`src/rtl/csr_file_m.sv`:
```
// rtl/csr_file_m.sv - machine-mode CSR file: Zicsr ops, traps, mret, cycle/instret counters
// Optional minstret counter enabled by defining CSR_MINSTRET_EN.
module csr_file_m #(
    parameter logic [31:0] MVENDORID = 32'h79737978,
    parameter logic [31:0] MARCHID   = 32'd25070198,
    parameter int          CNT_WIDTH = 64,
    parameter logic [31:0] MTVEC_RST = 32'h0
) (
    input  logic        clk,
    input  logic        rst,
    input  logic [1:0]  csr_op,
    input  logic [11:0] csr_addr,
    input  logic [31:0] csr_wdata,
    output logic [31:0] csr_rdata,
    output logic        csr_illegal,
    input  logic        instret_inc,
    input  logic        trap_valid,
    input  logic [31:0] trap_cause,
    input  logic [31:0] trap_pc,
    input  logic        mret,
    output logic [31:0] trap_vec,
    output logic [31:0] mepc_o
);
    localparam logic [1:0] OP_NONE = 2'b00;
    localparam logic [1:0] OP_RW   = 2'b01;
    localparam logic [1:0] OP_RS   = 2'b10;
    localparam logic [1:0] OP_RC   = 2'b11;

    localparam logic [11:0] A_MSTATUS   = 12'h300;
    localparam logic [11:0] A_MTVEC     = 12'h305;
    localparam logic [11:0] A_MEPC      = 12'h341;
    localparam logic [11:0] A_MCAUSE    = 12'h342;
    localparam logic [11:0] A_MCYCLE    = 12'hB00;
    localparam logic [11:0] A_MCYCLEH   = 12'hB80;
    localparam logic [11:0] A_MINSTRET  = 12'hB02;
    localparam logic [11:0] A_MINSTRETH = 12'hB82;
    localparam logic [11:0] A_MVENDORID = 12'hF11;
    localparam logic [11:0] A_MARCHID   = 12'hF12;

    logic                 mie, mpie;
    logic [31:0]          mtvec, mepc, mcause;
    logic [CNT_WIDTH-1:0] mcycle;
    logic [63:0]          cyc64, cyc_nxt;
    logic [31:0]          mstatus_rd, wval;
    logic                 implemented, read_only, wants_write, wr_en;

    assign cyc64      = 64'(mcycle);
    assign mstatus_rd = {19'b0, 2'b11, 3'b0, mpie, 3'b0, mie, 3'b0};
`ifdef CSR_MINSTRET_EN
    logic [CNT_WIDTH-1:0] minstret;
    logic [63:0]          ret64, ret_nxt;
    assign ret64 = 64'(minstret);
`else
    logic unused_instret;
    assign unused_instret = instret_inc;
`endif

    always_comb begin
        csr_rdata   = 32'h0;
        implemented = 1'b1;
        read_only   = 1'b0;
        case (csr_addr)
            A_MSTATUS:   csr_rdata = mstatus_rd;
            A_MTVEC:     csr_rdata = mtvec;
            A_MEPC:      csr_rdata = mepc;
            A_MCAUSE:    csr_rdata = mcause;
            A_MCYCLE:    csr_rdata = cyc64[31:0];
            A_MCYCLEH:   csr_rdata = cyc64[63:32];
`ifdef CSR_MINSTRET_EN
            A_MINSTRET:  csr_rdata = ret64[31:0];
            A_MINSTRETH: csr_rdata = ret64[63:32];
`endif
            A_MVENDORID: begin csr_rdata = MVENDORID; read_only = 1'b1; end
            A_MARCHID:   begin csr_rdata = MARCHID;   read_only = 1'b1; end
            default:     implemented = 1'b0;
        endcase
    end

    // RS/RC with a zero mask are pure reads, so they are legal on read-only CSRs
    assign wants_write = (csr_op == OP_RW) || (csr_wdata != 32'h0);
    assign csr_illegal = (csr_op != OP_NONE) && (!implemented || (read_only && wants_write));
    assign wr_en       = (csr_op != OP_NONE) && wants_write && !csr_illegal && !trap_valid;

    always_comb begin
        case (csr_op)
            OP_RW:   wval = csr_wdata;
            OP_RS:   wval = csr_rdata | csr_wdata;
            OP_RC:   wval = csr_rdata & ~csr_wdata;
            default: wval = csr_rdata;
        endcase
    end

    // Counters are computed 64 bits wide and truncated, which wraps at 2^CNT_WIDTH
    always_comb begin
        if (wr_en && csr_addr == A_MCYCLE)       cyc_nxt = {cyc64[63:32], wval};
        else if (wr_en && csr_addr == A_MCYCLEH) cyc_nxt = {wval, cyc64[31:0]};
        else                                     cyc_nxt = cyc64 + 64'd1;
    end
`ifdef CSR_MINSTRET_EN
    always_comb begin
        if (wr_en && csr_addr == A_MINSTRET)       ret_nxt = {ret64[63:32], wval};
        else if (wr_en && csr_addr == A_MINSTRETH) ret_nxt = {wval, ret64[31:0]};
        else if (instret_inc)                      ret_nxt = ret64 + 64'd1;
        else                                       ret_nxt = ret64;
    end
`endif

    always_ff @(posedge clk or posedge rst) begin
        if (rst) begin
            mcycle <= '0;
`ifdef CSR_MINSTRET_EN
            minstret <= '0;
`endif
            mtvec  <= MTVEC_RST;
            mepc   <= 32'h0;
            mcause <= 32'h0;
            mie    <= 1'b0;
            mpie   <= 1'b0;
        end else begin
            mcycle <= cyc_nxt[CNT_WIDTH-1:0];
`ifdef CSR_MINSTRET_EN
            minstret <= ret_nxt[CNT_WIDTH-1:0];
`endif
            if (trap_valid) begin
                mepc   <= {trap_pc[31:2], 2'b00};
                mcause <= trap_cause;
                mpie   <= mie;
                mie    <= 1'b0;
            end else begin
                if (wr_en) begin
                    case (csr_addr)
                        A_MSTATUS: begin mie <= wval[3]; mpie <= wval[7]; end
                        A_MTVEC:   mtvec  <= wval;
                        A_MEPC:    mepc   <= {wval[31:2], 2'b00};
                        A_MCAUSE:  mcause <= wval;
                        default:   ;
                    endcase
                end
                // mret is ordered after the CSR write so it owns MIE/MPIE
                if (mret) begin
                    mie  <= mpie;
                    mpie <= 1'b1;
                end
            end
        end
    end

    assign trap_vec = {mtvec[31:2], 2'b00};
    assign mepc_o   = mepc;
endmodule

```
`config.mk`:
```
export PLATFORM = ihp-sg13g2
export DESIGN_NAME = csr_file_m
export DESIGN_NICKNAME = d
export VERILOG_FILES = /design/src/rtl/csr_file_m.sv
export SDC_FILE = /design/constraint.sdc
export NUM_CORES = 1
export LEC_CHECK = 0
export BUFFER_PORTS_ARGS = -buffer_cell sg13g2_buf_2
export CAP_MARGIN = 25
export CORE_ASPECT_RATIO = 1.2
export CORE_UTILIZATION = 63
export CTS_CLUSTER_SIZE = 6
export DETAILED_ROUTE_END_ITERATION = 8
export GPL_ROUTABILITY_DRIVEN = 0
export MAX_ROUTING_LAYER = Metal4
export PLACE_DENSITY_LB_ADDON = 0.1
export SETUP_SLACK_MARGIN = 0.02
export SYNTH_ARGS = -nofsm -noshare
export SYNTH_HDL_FRONTEND = slang
export SYNTH_SLANG_ARGS = --single-unit
```
`constraint.sdc`:
```
create_clock -name clk -period 4.9 [get_ports clk]
set_input_delay 0.49 -clock clk [delete_from_list [all_inputs] [get_ports clk]]
set_output_delay 0.49 -clock clk [all_outputs]
set_load 0.1 [all_outputs]
```
Word-level counts from Yosys, hierarchy flattened
Cells that the tools add are included.
Storage, ports and cells
  bits in registers: 162
  word-level logic and storage cells: 69
  output and inout bits: 97
Operators by class
  eq/ne operators: 12
  bitwise gates (word level): 4
  multiplexer cells: 20
  reductions and logical operators: 25
  add/sub/neg operators: 1
Operators by type and width (count)
  one-hot mux 32 bit (8 select lines): 1
  two-way mux 32 bit: 7
  one-hot mux 32 bit (3 select lines): 1
  adder 64 x 1 -> 64 bit (second input constant): 1
  two-way mux 64 bit: 1
  equality test 12 x 10 -> 1 bit (second input constant): 4
  equality test 12 bit (second input constant): 4
  AND 32 bit: 1
  NOT 32 bit: 1
  OR 32 bit: 1
  nonzero test 32 bit: 1
  two-way mux 1 bit: 10
  nonzero test 2 bit: 4
  OR reduction 8 bit: 1
  logical AND 1 bit: 7
  AND reduction 2 bit: 3
  nonzero test 3 bit: 2
  equality test 2 bit (second input constant): 2
  zero test 1 bit: 3
  AND reduction 3 bit: 1
  equality test 2 x 1 -> 1 bit (second input constant): 1
  logical OR 1 bit: 2
  != test 2 bit (second input constant): 1
  OR reduction 2 bit: 1
  NOT 1 bit: 1

Longest topological paths before layout
Gate-level depths: netlist (run 1).
  depth after elaboration: 12
  mapped depth: 12
  gate-level depth less buffers: 6

Worst setup path before layout (run 1)
OpenSTA, ideal clock, no wires.
  path type: input port to output port
  from: input csr_addr[7]
  to: output csr_rdata[12]
  required time: 4.410 ns
  data arrival time: 2.184 ns
  path buffers: 5
  stages on the path: 10
  setup slack: 2.226 ns
  cell sequence: buf_4 > or2_1 > buf_1 > nor4_1 > buf_2 > and2_1 > buf_2 > buf_1 > a22oi_1 > nand4_1
Between the ends
  cells in the longest elaborated chain, start to end: 2
  elaborated cells on any way between the ends: 9
  those cells by class: eq/ne (8); mux (1)
RTL lines
  from (decl): line 12  | input logic [11:0] csr_addr,
  equality test 12 bit or equality test 12 x 10 -> 1 bit (tied branches): line 62  | case (csr_addr)
  one-hot mux 32 bit (8 select lines) (*): line 62
  to (decl): line 14  | output logic [31:0] csr_rdata,
Mark *: on every way between the ends. The rest lies on a longest branch, timed or not.

Worst setup path after layout (run 1)
  from: input csr_addr[8]
  to: output csr_rdata[2]
The elaborated chain is that of the path after synthesis.

==> run summary, run 1 <==
H-tree level count = 5
Max-cap violations = 0
Avg Inst Size Synth = 13.7 um2
r2r setup slk = 2.52 ns
Die X = 204 um
Metal3 wire length = 28.5 mm
Tightest Hold Check Type = primary input to flop
Design Power = 3.75 mW
largest clock skew in the final design = 0.00684 ns
area of placed instances = 23,300 um2
shortest clock period the worst path allows after layout = 3.01 ns
insertion delay to the later sink of the worst-skew pair = 0.38 ns
cell accounting for the most synthesized area = sg13g2_dfrbpq_1
Worst R2R Start = cyc64[17]
wirelength, routed = 63.1 mm
run status = finished, violations left
beginning of the critical path = csr_addr[8]
DRT Pass-1 Iters = 5
pins over their fanout limit = 1
arrival time of the worst setup path = 2.52 ns
routed len/inst = 34.4 um
ports placed on the boundary = 212
total of warnings raised by yosys = 1
number of library cell types mapped by synthesis = 32
net count of the finished layout = 1,950
Worst Path Max Fanout = 8
design area = 24,800 um2
Slew @ Worst Pin = 0.749 ns
headroom to the max-slew limit = 70.1%
root cell of the clock tree = sg13g2_buf_8
HPWL after DPL = 52.0 mm
number of port buffers = 204
startpoint type of the worst setup path = primary input
final-report hold violation count = 0
Worst Setup Path Type = primary input to output pin
pin count of the biggest net entering global routing = 17
number of routed nets with antenna violations = 0
startpoint of the most critical hold path = trap_pc[26]
placeable core area = 33,800 um2
Total Die Area = 48,600 um2
capturing element of the worst setup path = csr_rdata[2]
most used flip-flop cell after synthesis = sg13g2_dfrbpq_1
leakage = 698 nW
number of fill cells = 1,642
initial standard-cell utilization of the core = 64.1%
Clock Path Buffers = 3
violated checks = max-fanout violations
power density over cell area = 151 nW/um2
area share of the largest cell type after synthesis = 36.2%
vias per cell = 7.56
number of clock sinks = 160
sequential share of the synthesized area = 36.2%
proportion of layout cells with a drive suffix above 1 = 14.5%
number of global-route vias before repair = 12,800
peak supply drop = 0.0109 V
R2R Path End = cyc64[44]
setup-violating endpoint count in the final report = 0
aggregate global-route resource usage = 23.3%
timing-limited maximum frequency = 332 MHz
DRC Markers = 0
count of antenna diodes in the layout = 0
Final Max Tran Viols = 0
Post-Syn Area = 21,600 um2
layout overhead on the synthesized area = 14.6%
most common cell in the synthesized netlist = sg13g2_nand2_1
number of buffers inserted to repair setup after CTS = 0
number of CTS-inserted buffers = 49
initial antenna violation count = 0
crit path capture type = output pin
synthesized netlist cell count = 1,578
number of violations reported at the end of detailed-routing iteration 0 = 1,604
clock tree from TritonCTS = built
cells on worst reg2reg path = 8
number of flip-flops and latches in the synthesized netlist = 160
Core Util, Final = 73.5%
total congestion overflow = 0
required time at the worst-slack endpoint = 4.41 ns
unrepaired setup endpoints after global routing = no
Metal2 wire length = 26.8 mm
accumulated negative setup slack = 0 ns
clock slew at the register clock pins of the worst setup and hold paths = 0.03 ns
vertical extent of the die = 238 um
Hold-fix buffers, CTS = 0
top cell types by occurrence after synthesis = 189 x sg13g2_nand2_1, 174 x sg13g2_nand3_1, 168 x sg13g2_o21ai_1
well-tap cell count = 0
post-cts resize count = 0
top cells by area in the synthesized netlist = sg13g2_dfrbpq_1 36%, sg13g2_nand3_1 7.3%, sg13g2_o21ai_1 7.0%, sg13g2_nand2_1 6.3%, sg13g2_a221oi_1 5.8%
wire length of the first global-routing pass = 93.0 mm
number of vias after detailed routing = 13,900
post-route fraction of the period consumed by the critical path = 61.5%
cell row count = 53
Metal4 wire len = 7.76 mm
## flip-flops by register name, indices dropped and copies added, names as in the netlist
name    cells
cyc64      64
mcause     32
mepc_o     30
mie         1
mpie        1
mtvec      32
## cells in the final DEF, fill, tap and decap left out, drive strengths merged
| cell | synthesis | routed |
|---|---|---|
| and4 | 27 | 27 |
| a21o | 25 | 25 |
| and2 | 42 | 42 |
| tielo | 1 | 4 |
| nor3 | 30 | 30 |
| buf | 198 | 450 |
| or2 | 4 | 4 |
| mux2 | 21 | 21 |
| dfrbpq | 160 | 160 |
| nand4 | 66 | 66 |
| nand3b | 3 | 3 |
| a21oi | 55 | 55 |
| nand2 | 189 | 189 |
| nor2b | 51 | 51 |
| and3 | 31 | 31 |
| inv | 44 | 44 |
| a221oi | 87 | 87 |
| xnor2 | 32 | 32 |
| or3 | 1 | 1 |
| o21ai | 168 | 168 |
| nor2 | 45 | 45 |
| nand3 | 174 | 174 |
| nand2b | 5 | 5 |
| nor4 | 29 | 29 |
| or4 | 4 | 4 |
| a22oi | 86 | 86 |
## area by class of cell
type	instances	area, um2	area share [%]
Sequential cell	160	7840	31.6
Multi-Input combinational cell	1175	11900	48.0
Tie cell	4	29.0	0.117
Clock buffer	49	1500	6.07
Timing Repair Buffer	401	3280	13.2
Inverter	44	240	0.966
## critical path, cell delays in order
cell,delay (ns)
sg13g2_buf_2,0.06
sg13g2_nand2_1,0.22
sg13g2_nor4_1,0.63
sg13g2_and2_1,0.28
sg13g2_buf_1,0.17
sg13g2_buf_1,0.21
sg13g2_a22oi_1,0.13
sg13g2_nand3_1,0.09
sg13g2_buf_2,0.24
## report_power, final
part | internal [mW] | switching, mW
Clock | 0.968 | 0.463
Combinational | 0.134 | 0.297
Sequential | 1.83 | 0.0583
## cell families (layout without fill, tap and decap cells)
kind of cell	after synthesis	in the layout	synth area share, %
flops	160	160	36.2
xor+xnor	32	32	2.15
compound gates	421	421	21.0
mux	21	21	1.76
simple gates	701	701	30.1
other cells	1	4	0.0336
buf+inv	242	494	8.73
## routing by layer
metal	vias to the layer above	part of all wire (%)	GRT usage [%]
Metal1	6411	-	-
Metal2	6359	43	40.4
Metal3	1083	45	26.4
Metal4	0	12	2.09
Metal5	-	0	-
## per-stage QoR
stage	worst slack [ns]	std cells	hold WS (ns)
after floorplan	1.48	1581	0.263
after global placement	1.87	1784	0.276
after detailed placement	1.85	1784	0.279
after CTS	1.96	1833	0.262
after global routing	1.79	1833	0.250
final	1.89	1833	0.283
## worst min path at each step
stage	to	slack (ns)	cells after the start
after floorplan	mtvec[0]	0.26	2
after global placement	mtvec[0]	0.28	2
after detailed placement	mtvec[0]	0.28	2
after CTS	mepc_o[26]	0.26	3
after global routing	mcause[26]	0.25	3
final	mepc_o[26]	0.28	3
(Power assumes the default switching activity.)
==> run 2: changes to the inputs <==
CORE_UTILIZATION = 53   (was 63)
clock period = 2.7 ns   (was 4.9 ns; I/O delays follow)
==> run summary, run 2 (same netlist as run 1, synthesis figures left out) <==
most crowded layer after global routing = Metal2
Core Util, Final = 62.0% (-11 points)
Tightest Hold Check Type = primary input to flop
clock slew at the register clock pins of the worst setup and hold paths = 0.02 ns (about the same)
max FFs per register = 64 (unchanged)
Die X = 219 um (+7.5%)
Worst Path Max Fanout = 8 (unchanged)
wirelength, routed = 66.6 mm (+5.5%)
initial antenna violation count = 0 (unchanged)
accumulated negative setup slack = 0 ns (unchanged)
Slew @ Worst Pin = 0.846 ns (+0.0975 ns)
violated checks = max-fanout violations
Worst R2R Start = cyc64[0]
number of violations reported at the end of detailed-routing iteration 0 = 1,449 (-9.7%)
layout overhead on the synthesized area = 15.4%
net count of the finished layout = 1,968 (+0.92%)
number of global-route vias before repair = 13,200 (+2.6%)
peak supply drop = 0.00892 V (-18%)
count of antenna diodes in the layout = 0 (unchanged)
pin count of the biggest net entering global routing = 17 (unchanged)
wire length of the first global-routing pass = 96.9 mm (+4.2%)
DRC Markers = 0 (unchanged)
Worst Setup Path Type = primary input to output pin
buffers and inverters on the worst path = 4 (unchanged)
setup slack after layout = 0.354 ns (-1.53 ns)
gate family responsible for the most delay along the worst path = simple AND/OR/NAND/NOR gates
well-tap cell count = 0 (unchanged)
highest-delay cell along the critical path = sg13g2_nor4_1
leakage = 1090 nW (+56%)
shortest clock period the worst path allows after layout = 2.35 ns
proportion of layout cells with a drive suffix above 1 = 15.0% (+0.51 points)
total congestion overflow = 0 (unchanged)
sequence of cells on the critical path = buf_2 > nand2_1 > nor4_1 > and2_1 > buf_1 > buf_1 > a22oi_1 > nand3_1 > buf_2
HPWL after DPL = 55.8 mm (+7.3%)
Metal4 track demand over resource = 1.76% (-0.33 points)
cell row count = 58 (+9.4%)
startpoint of the most critical hold path = trap_cause[7]
placeable core area = 40,300 um2 (+19%)
insertion delay to the later sink of the worst-skew pair = 0.39 ns (about the same)
timing-limited maximum frequency = 426 MHz
beginning of the critical path = csr_addr[8]
number of fill cells = 2,223 (+35%)
number of vias after detailed routing = 13,700 (-0.84%)
number of port buffers = 204 (unchanged)
Final Max Tran Viols = 0 (unchanged)
number of routed nets with antenna violations = 0 (unchanged)
aggregate global-route resource usage = 21.2% (-2.0 points)
pins over their fanout limit = 1 (unchanged)
Max-cap violations = 0 (unchanged)
number of CTS-inserted buffers = 49 (unchanged)
post-cts resize count = 0 (unchanged)
ports placed on the boundary = 212 (unchanged)
global-route Metal2 utilization = 36.3% (-4.1 points)
final-report hold violation count = 0 (unchanged)
routed len/inst = 36.0 um (+4.4%)
setup-violating endpoint count in the final report = 0 (unchanged)
initial standard-cell utilization of the core = 53.7% (-10 points)
Clock Path Buffers = 3 (unchanged)
DRT Pass-1 Iters = 5 (unchanged)
headroom to the max-slew limit = 66.3% (-3.9 points)
startpoint type of the worst setup path = primary input
number of clock sinks = 160 (unchanged)
clock tree from TritonCTS = built
commonest cells after routing, fill and taps aside = 213 x sg13g2_buf_2, 203 x sg13g2_buf_1, 189 x sg13g2_nand2_1, 174 x sg13g2_nand3_1, 168 x sg13g2_o21ai_1
arrival time of the worst setup path = 2.08 ns (-0.44 ns)
global routing usage on Metal3 = 24.6% (-1.8 points)
largest clock skew in the final design = 0.0219 ns (+0.0150 ns)
power density over cell area = 273 nW/um2 (+80%)
root cell of the clock tree = sg13g2_buf_8
most common cell after layout, fill and taps aside = sg13g2_buf_2
vias per cell = 7.42 (-1.8%)
vertical extent of the die = 256 um (+7.7%)
unrepaired setup endpoints after global routing = no
H-tree level count = 5 (unchanged)
run status = finished, violations left
required time at the worst-slack endpoint = 2.43 ns (-1.98 ns)
crit path capture type = output pin
delay of the slowest cell on the worst path = 0.42 ns (-0.21 ns)
Total Die Area = 56,200 um2 (+16%)
post-place setup slack = 0.329 ns (-1.52 ns)
post-route fraction of the period consumed by the critical path = 86.9%
[run 2: final timing paths]
kind                                       to  slack, ns  cells after the start
worst max-delay path            csr_rdata[14]       0.35                      9
worst min-delay path                mcause[7]       0.06                      3
worst max register to register      cyc64[34]       0.57                      6
worst min register to register       mtvec[0]       0.29                      2
max in group asynchronous           cyc64[40]       1.74                      5
min in group asynchronous           cyc64[25]       0.20                      2
[run 2: final cells by class]
type | instances | area (um2) | area share, %
clock buffer | 49 | 1500 | 6.02
inverter | 44 | 241 | 0.966
multi-input combinational | 1175 | 11900 | 47.7
sequential | 160 | 7840 | 31.4
tie | 4 | 29.0 | 0.116
timing repair buffer | 419 | 3460 | 13.9
[run 2: where the power goes]
group	internal [mW]	switching, mW
combinational	0.246	0.542
clock	1.76	0.835
sequential	3.33	0.102
[run 2: metrics by stage]
stage | power [mW] | cells | area (um2) | hold WS, ns
2_1_floorplan | 3.95 | 1581 | 21700 | 0.263
3_3_place_gp | 4.21 | 1801 | 23500 | 0.279
3_5_place_dp | 4.22 | 1801 | 23500 | 0.283
4_1_cts | 6.78 | 1850 | 25000 | 0.0340
5_1_grt | 6.99 | 1851 | 25000 | 0.0153
6_report | 6.81 | 1851 | 25000 | 0.0608
[run 2: per-layer routing]
metal	up-vias	wire, um
Metal1	6442	-
Metal2	6464	29200
Metal3	831	30400
Metal4	0	6930
Metal5	-	0
[run 2: tightest hold or removal path, cell delays in order]
cell and delay (ns):
sg13g2_buf_2 0.06, sg13g2_nand2_1 0.04, sg13g2_o21ai_1 0.04
[run 2: timing repair]
item / CTS / global route
endpoints found under the hold margin: 0 / 1
setup buffers: 0 / 0
hold buffers: 0 / 1
endpoints found under the setup margin: 0 / 0
==> run 3: changes to the inputs <==
MAX_ROUTING_LAYER = not set   (was Metal4)
REMOVE_ABC_BUFFERS = 1   (was not set)
==> run summary, run 3 (same netlist as run 1, synthesis figures left out) <==
buffers and inverters on the worst path = 5 (+1)
required time at the worst-slack endpoint = 2.43 ns (about the same)
Core Util, Final = 64.1% (+2.2 points)
arrival time of the worst setup path = 1.94 ns (-0.14 ns)
initial standard-cell utilization of the core = 53.7% (unchanged)
combinational cell fraction of total power = 11.7% (about the same)
Hold-fix buffers, CTS = 0 (unchanged)
net count of the finished layout = 1,981 (+0.66%)
cells on worst reg2reg path = 6 (unchanged)
Cells on Worst Hold Path = 3 (unchanged)
startpoint type of the worst setup path = primary input
shortest clock period the worst path allows after layout = 2.21 ns (-0.138 ns)
routed len/inst = 37.4 um (+3.9%)
delay of the slowest cell on the worst path = 0.32 ns (-0.10 ns)
Worst Path Max Fanout = 7 (-1)
internal power consumption = 5.34 mW (about the same)
proportion of layout cells with a drive suffix above 1 = 14.9% (-0.051 points)
highest-delay cell along the critical path = sg13g2_nor4_1
well-tap cell count = 0 (unchanged)
post-place setup slack = 0.416 ns (+0.0868 ns)
number of port buffers = 204 (unchanged)
number of buffers inserted to repair setup after CTS = 0 (unchanged)
initial antenna violation count = 0 (unchanged)
sequence of cells on the critical path = buf_2 > nand2_1 > nor4_1 > buf_1 > buf_1 > buf_1 > nand3_1 > nand3_1 > buf_16
ports placed on the boundary = 212 (unchanged)
violated checks = max-fanout violations
setup slack after layout = 0.492 ns (+0.138 ns)
switching part of the total power = 22.0% (+0.24 points)
Clock Path Buffers = 3 (unchanged)
Tightest Hold Check Type = primary input to flop
most common cell after layout, fill and taps aside = sg13g2_buf_1
Total Die Area = 56,200 um2 (unchanged)
post-route fraction of the period consumed by the critical path = 81.8% (-5.1 points)
Final Max Tran Viols = 0 (unchanged)
max FFs per register = 64 (unchanged)
gate family responsible for the most delay along the worst path = simple AND/OR/NAND/NOR gates
pin count of the biggest net entering global routing = 17 (unchanged)
root cell of the clock tree = sg13g2_buf_8
headroom to the max-slew limit = 81.1% (+15 points)
Max-cap violations = 0 (unchanged)
Design Power = 6.84 mW (+0.36%)
commonest cells after routing, fill and taps aside = 215 x sg13g2_buf_1, 192 x sg13g2_buf_2, 189 x sg13g2_nand2_1, 174 x sg13g2_nand3_1, 168 x sg13g2_o21ai_1
clock tree from TritonCTS = built
total net switching power = 1.50 mW (+1.5%)
count of antenna diodes in the layout = 0 (unchanged)
number of CTS-inserted buffers = 49 (unchanged)
total congestion overflow = 0 (unchanged)
pins over their fanout limit = 1 (unchanged)
critical path depth = 9 (unchanged)
cell row count = 58 (unchanged)
unrepaired setup endpoints after global routing = no
layout overhead on the synthesized area = 19.5%
number of routed nets with antenna violations = 0 (unchanged)
number of global-route vias before repair = 13,300 (+1.0%)
final-report hold violation count = 0 (unchanged)
most prevalent standard cell on the critical path = sg13g2_buf_1
run status = finished, violations left
DRT Pass-1 Iters = 5 (unchanged)
clock slew at the register clock pins of the worst setup and hold paths = 0.03 ns (about the same)
placeable core area = 40,300 um2 (unchanged)
Die X = 219 um (unchanged)
wirelength, routed = 69.6 mm (+4.6%)
number of violations reported at the end of detailed-routing iteration 0 = 1,421 (-1.9%)
proportion of power drawn by the clock network = 38.1% (about the same)
timing-limited maximum frequency = 453 MHz (+6.3%)
H-tree level count = 5 (unchanged)
setup-violating endpoint count in the final report = 0 (unchanged)
peak supply drop = 0.0116 V (+30%)
insertion delay to the later sink of the worst-skew pair = 0.39 ns (about the same)
wire length of the first global-routing pass = 102 mm (+5.4%)
power density over cell area = 264 nW/um2 (-3.0%)
HPWL after DPL = 56.5 mm (+1.2%)
aggregate global-route resource usage = 16.1% (-5.1 points)
largest clock skew in the final design = 0.0226 ns (+0.000757 ns)
Slew @ Worst Pin = 0.473 ns (-0.373 ns)
vertical extent of the die = 256 um (unchanged)
number of vias after detailed routing = 14,100 (+3.0%)
sequential power share = 50.2% (about the same)
DRC Markers = 0 (unchanged)
number of clock sinks = 160 (unchanged)
crit path capture type = output pin
post-cts resize count = 0 (unchanged)
minimum hold slack = 0.0488 ns (-0.0120 ns)
vias per cell = 7.59 (+2.2%)
Worst Setup Path Type = primary input to output pin
leakage = 1070 nW (-2.1%)
==> run 3: cell types whose count changed in the layout (fill, tap and decap cells not counted) <==
| cell | delta |
|---|---|
| sg13g2_buf_2 | -21 |
| sg13g2_dlygate4sd3_1 | -1 |
| sg13g2_inv_1 | +1 |
| sg13g2_buf_16 | +21 |
| sg13g2_buf_8 | +2 |
| sg13g2_buf_1 | +12 |
| sg13g2_inv_2 | -1 |
==> run 3: through the flow <==
step	cells	cell area, um2	TNS (ns)
finish	1864	25900	0
floorplan	1383	20000	-150.11
global route	1864	25900	0
global placement	1815	24300	0
detailed placement	1815	24300	0
CTS	1864	25900	0
==> run 3: layout make-up <==
class                           count  area [um2]
Fill cell                        2163       14500
Multi-Input combinational cell   1175       11900
Sequential cell                   160        7840
Timing Repair Buffer              432        4340
Clock buffer                       49        1500
Inverter                           44         240
Tie cell                            4        29.0
==> run 3: path summary, 6_finish.rpt <==
kind                        startpoint       endpoint  slack (ns)
max                        csr_addr[8]  csr_rdata[27]        0.49
min                        trap_pc[26]     mepc_o[26]        0.05
max reg2reg                  cyc64[17]      cyc64[40]        0.61
min reg2reg                  mtvec[21]      mtvec[21]        0.30
max in group asynchronous          rst      mepc_o[9]        1.64
min in group asynchronous          rst      cyc64[13]        0.41
==> run 3: power by group through the flow <==
stage / combinational (mW) / clock, mW / sequential [mW]
after floorplan: 0.337 / 0 / 3.58
after global placement: 0.766 / 0 / 3.45
after detailed placement: 0.777 / 0 / 3.45
after CTS: 0.780 / 2.59 / 3.43
after global routing: 0.848 / 2.71 / 3.45
final: 0.797 / 2.61 / 3.43
==> run 3: metal layers <==
metal   track usage (%)  routed length (um)
Metal3             26.2               31900
Metal4             1.47                7050
Metal2             38.2               30300
Metal5                0                 367
==> run 3: worst min-delay path: stages <==
cell and delay [ns]:
sg13g2_buf_2 0.06, sg13g2_nand2_1 0.04, sg13g2_o21ai_1 0.04
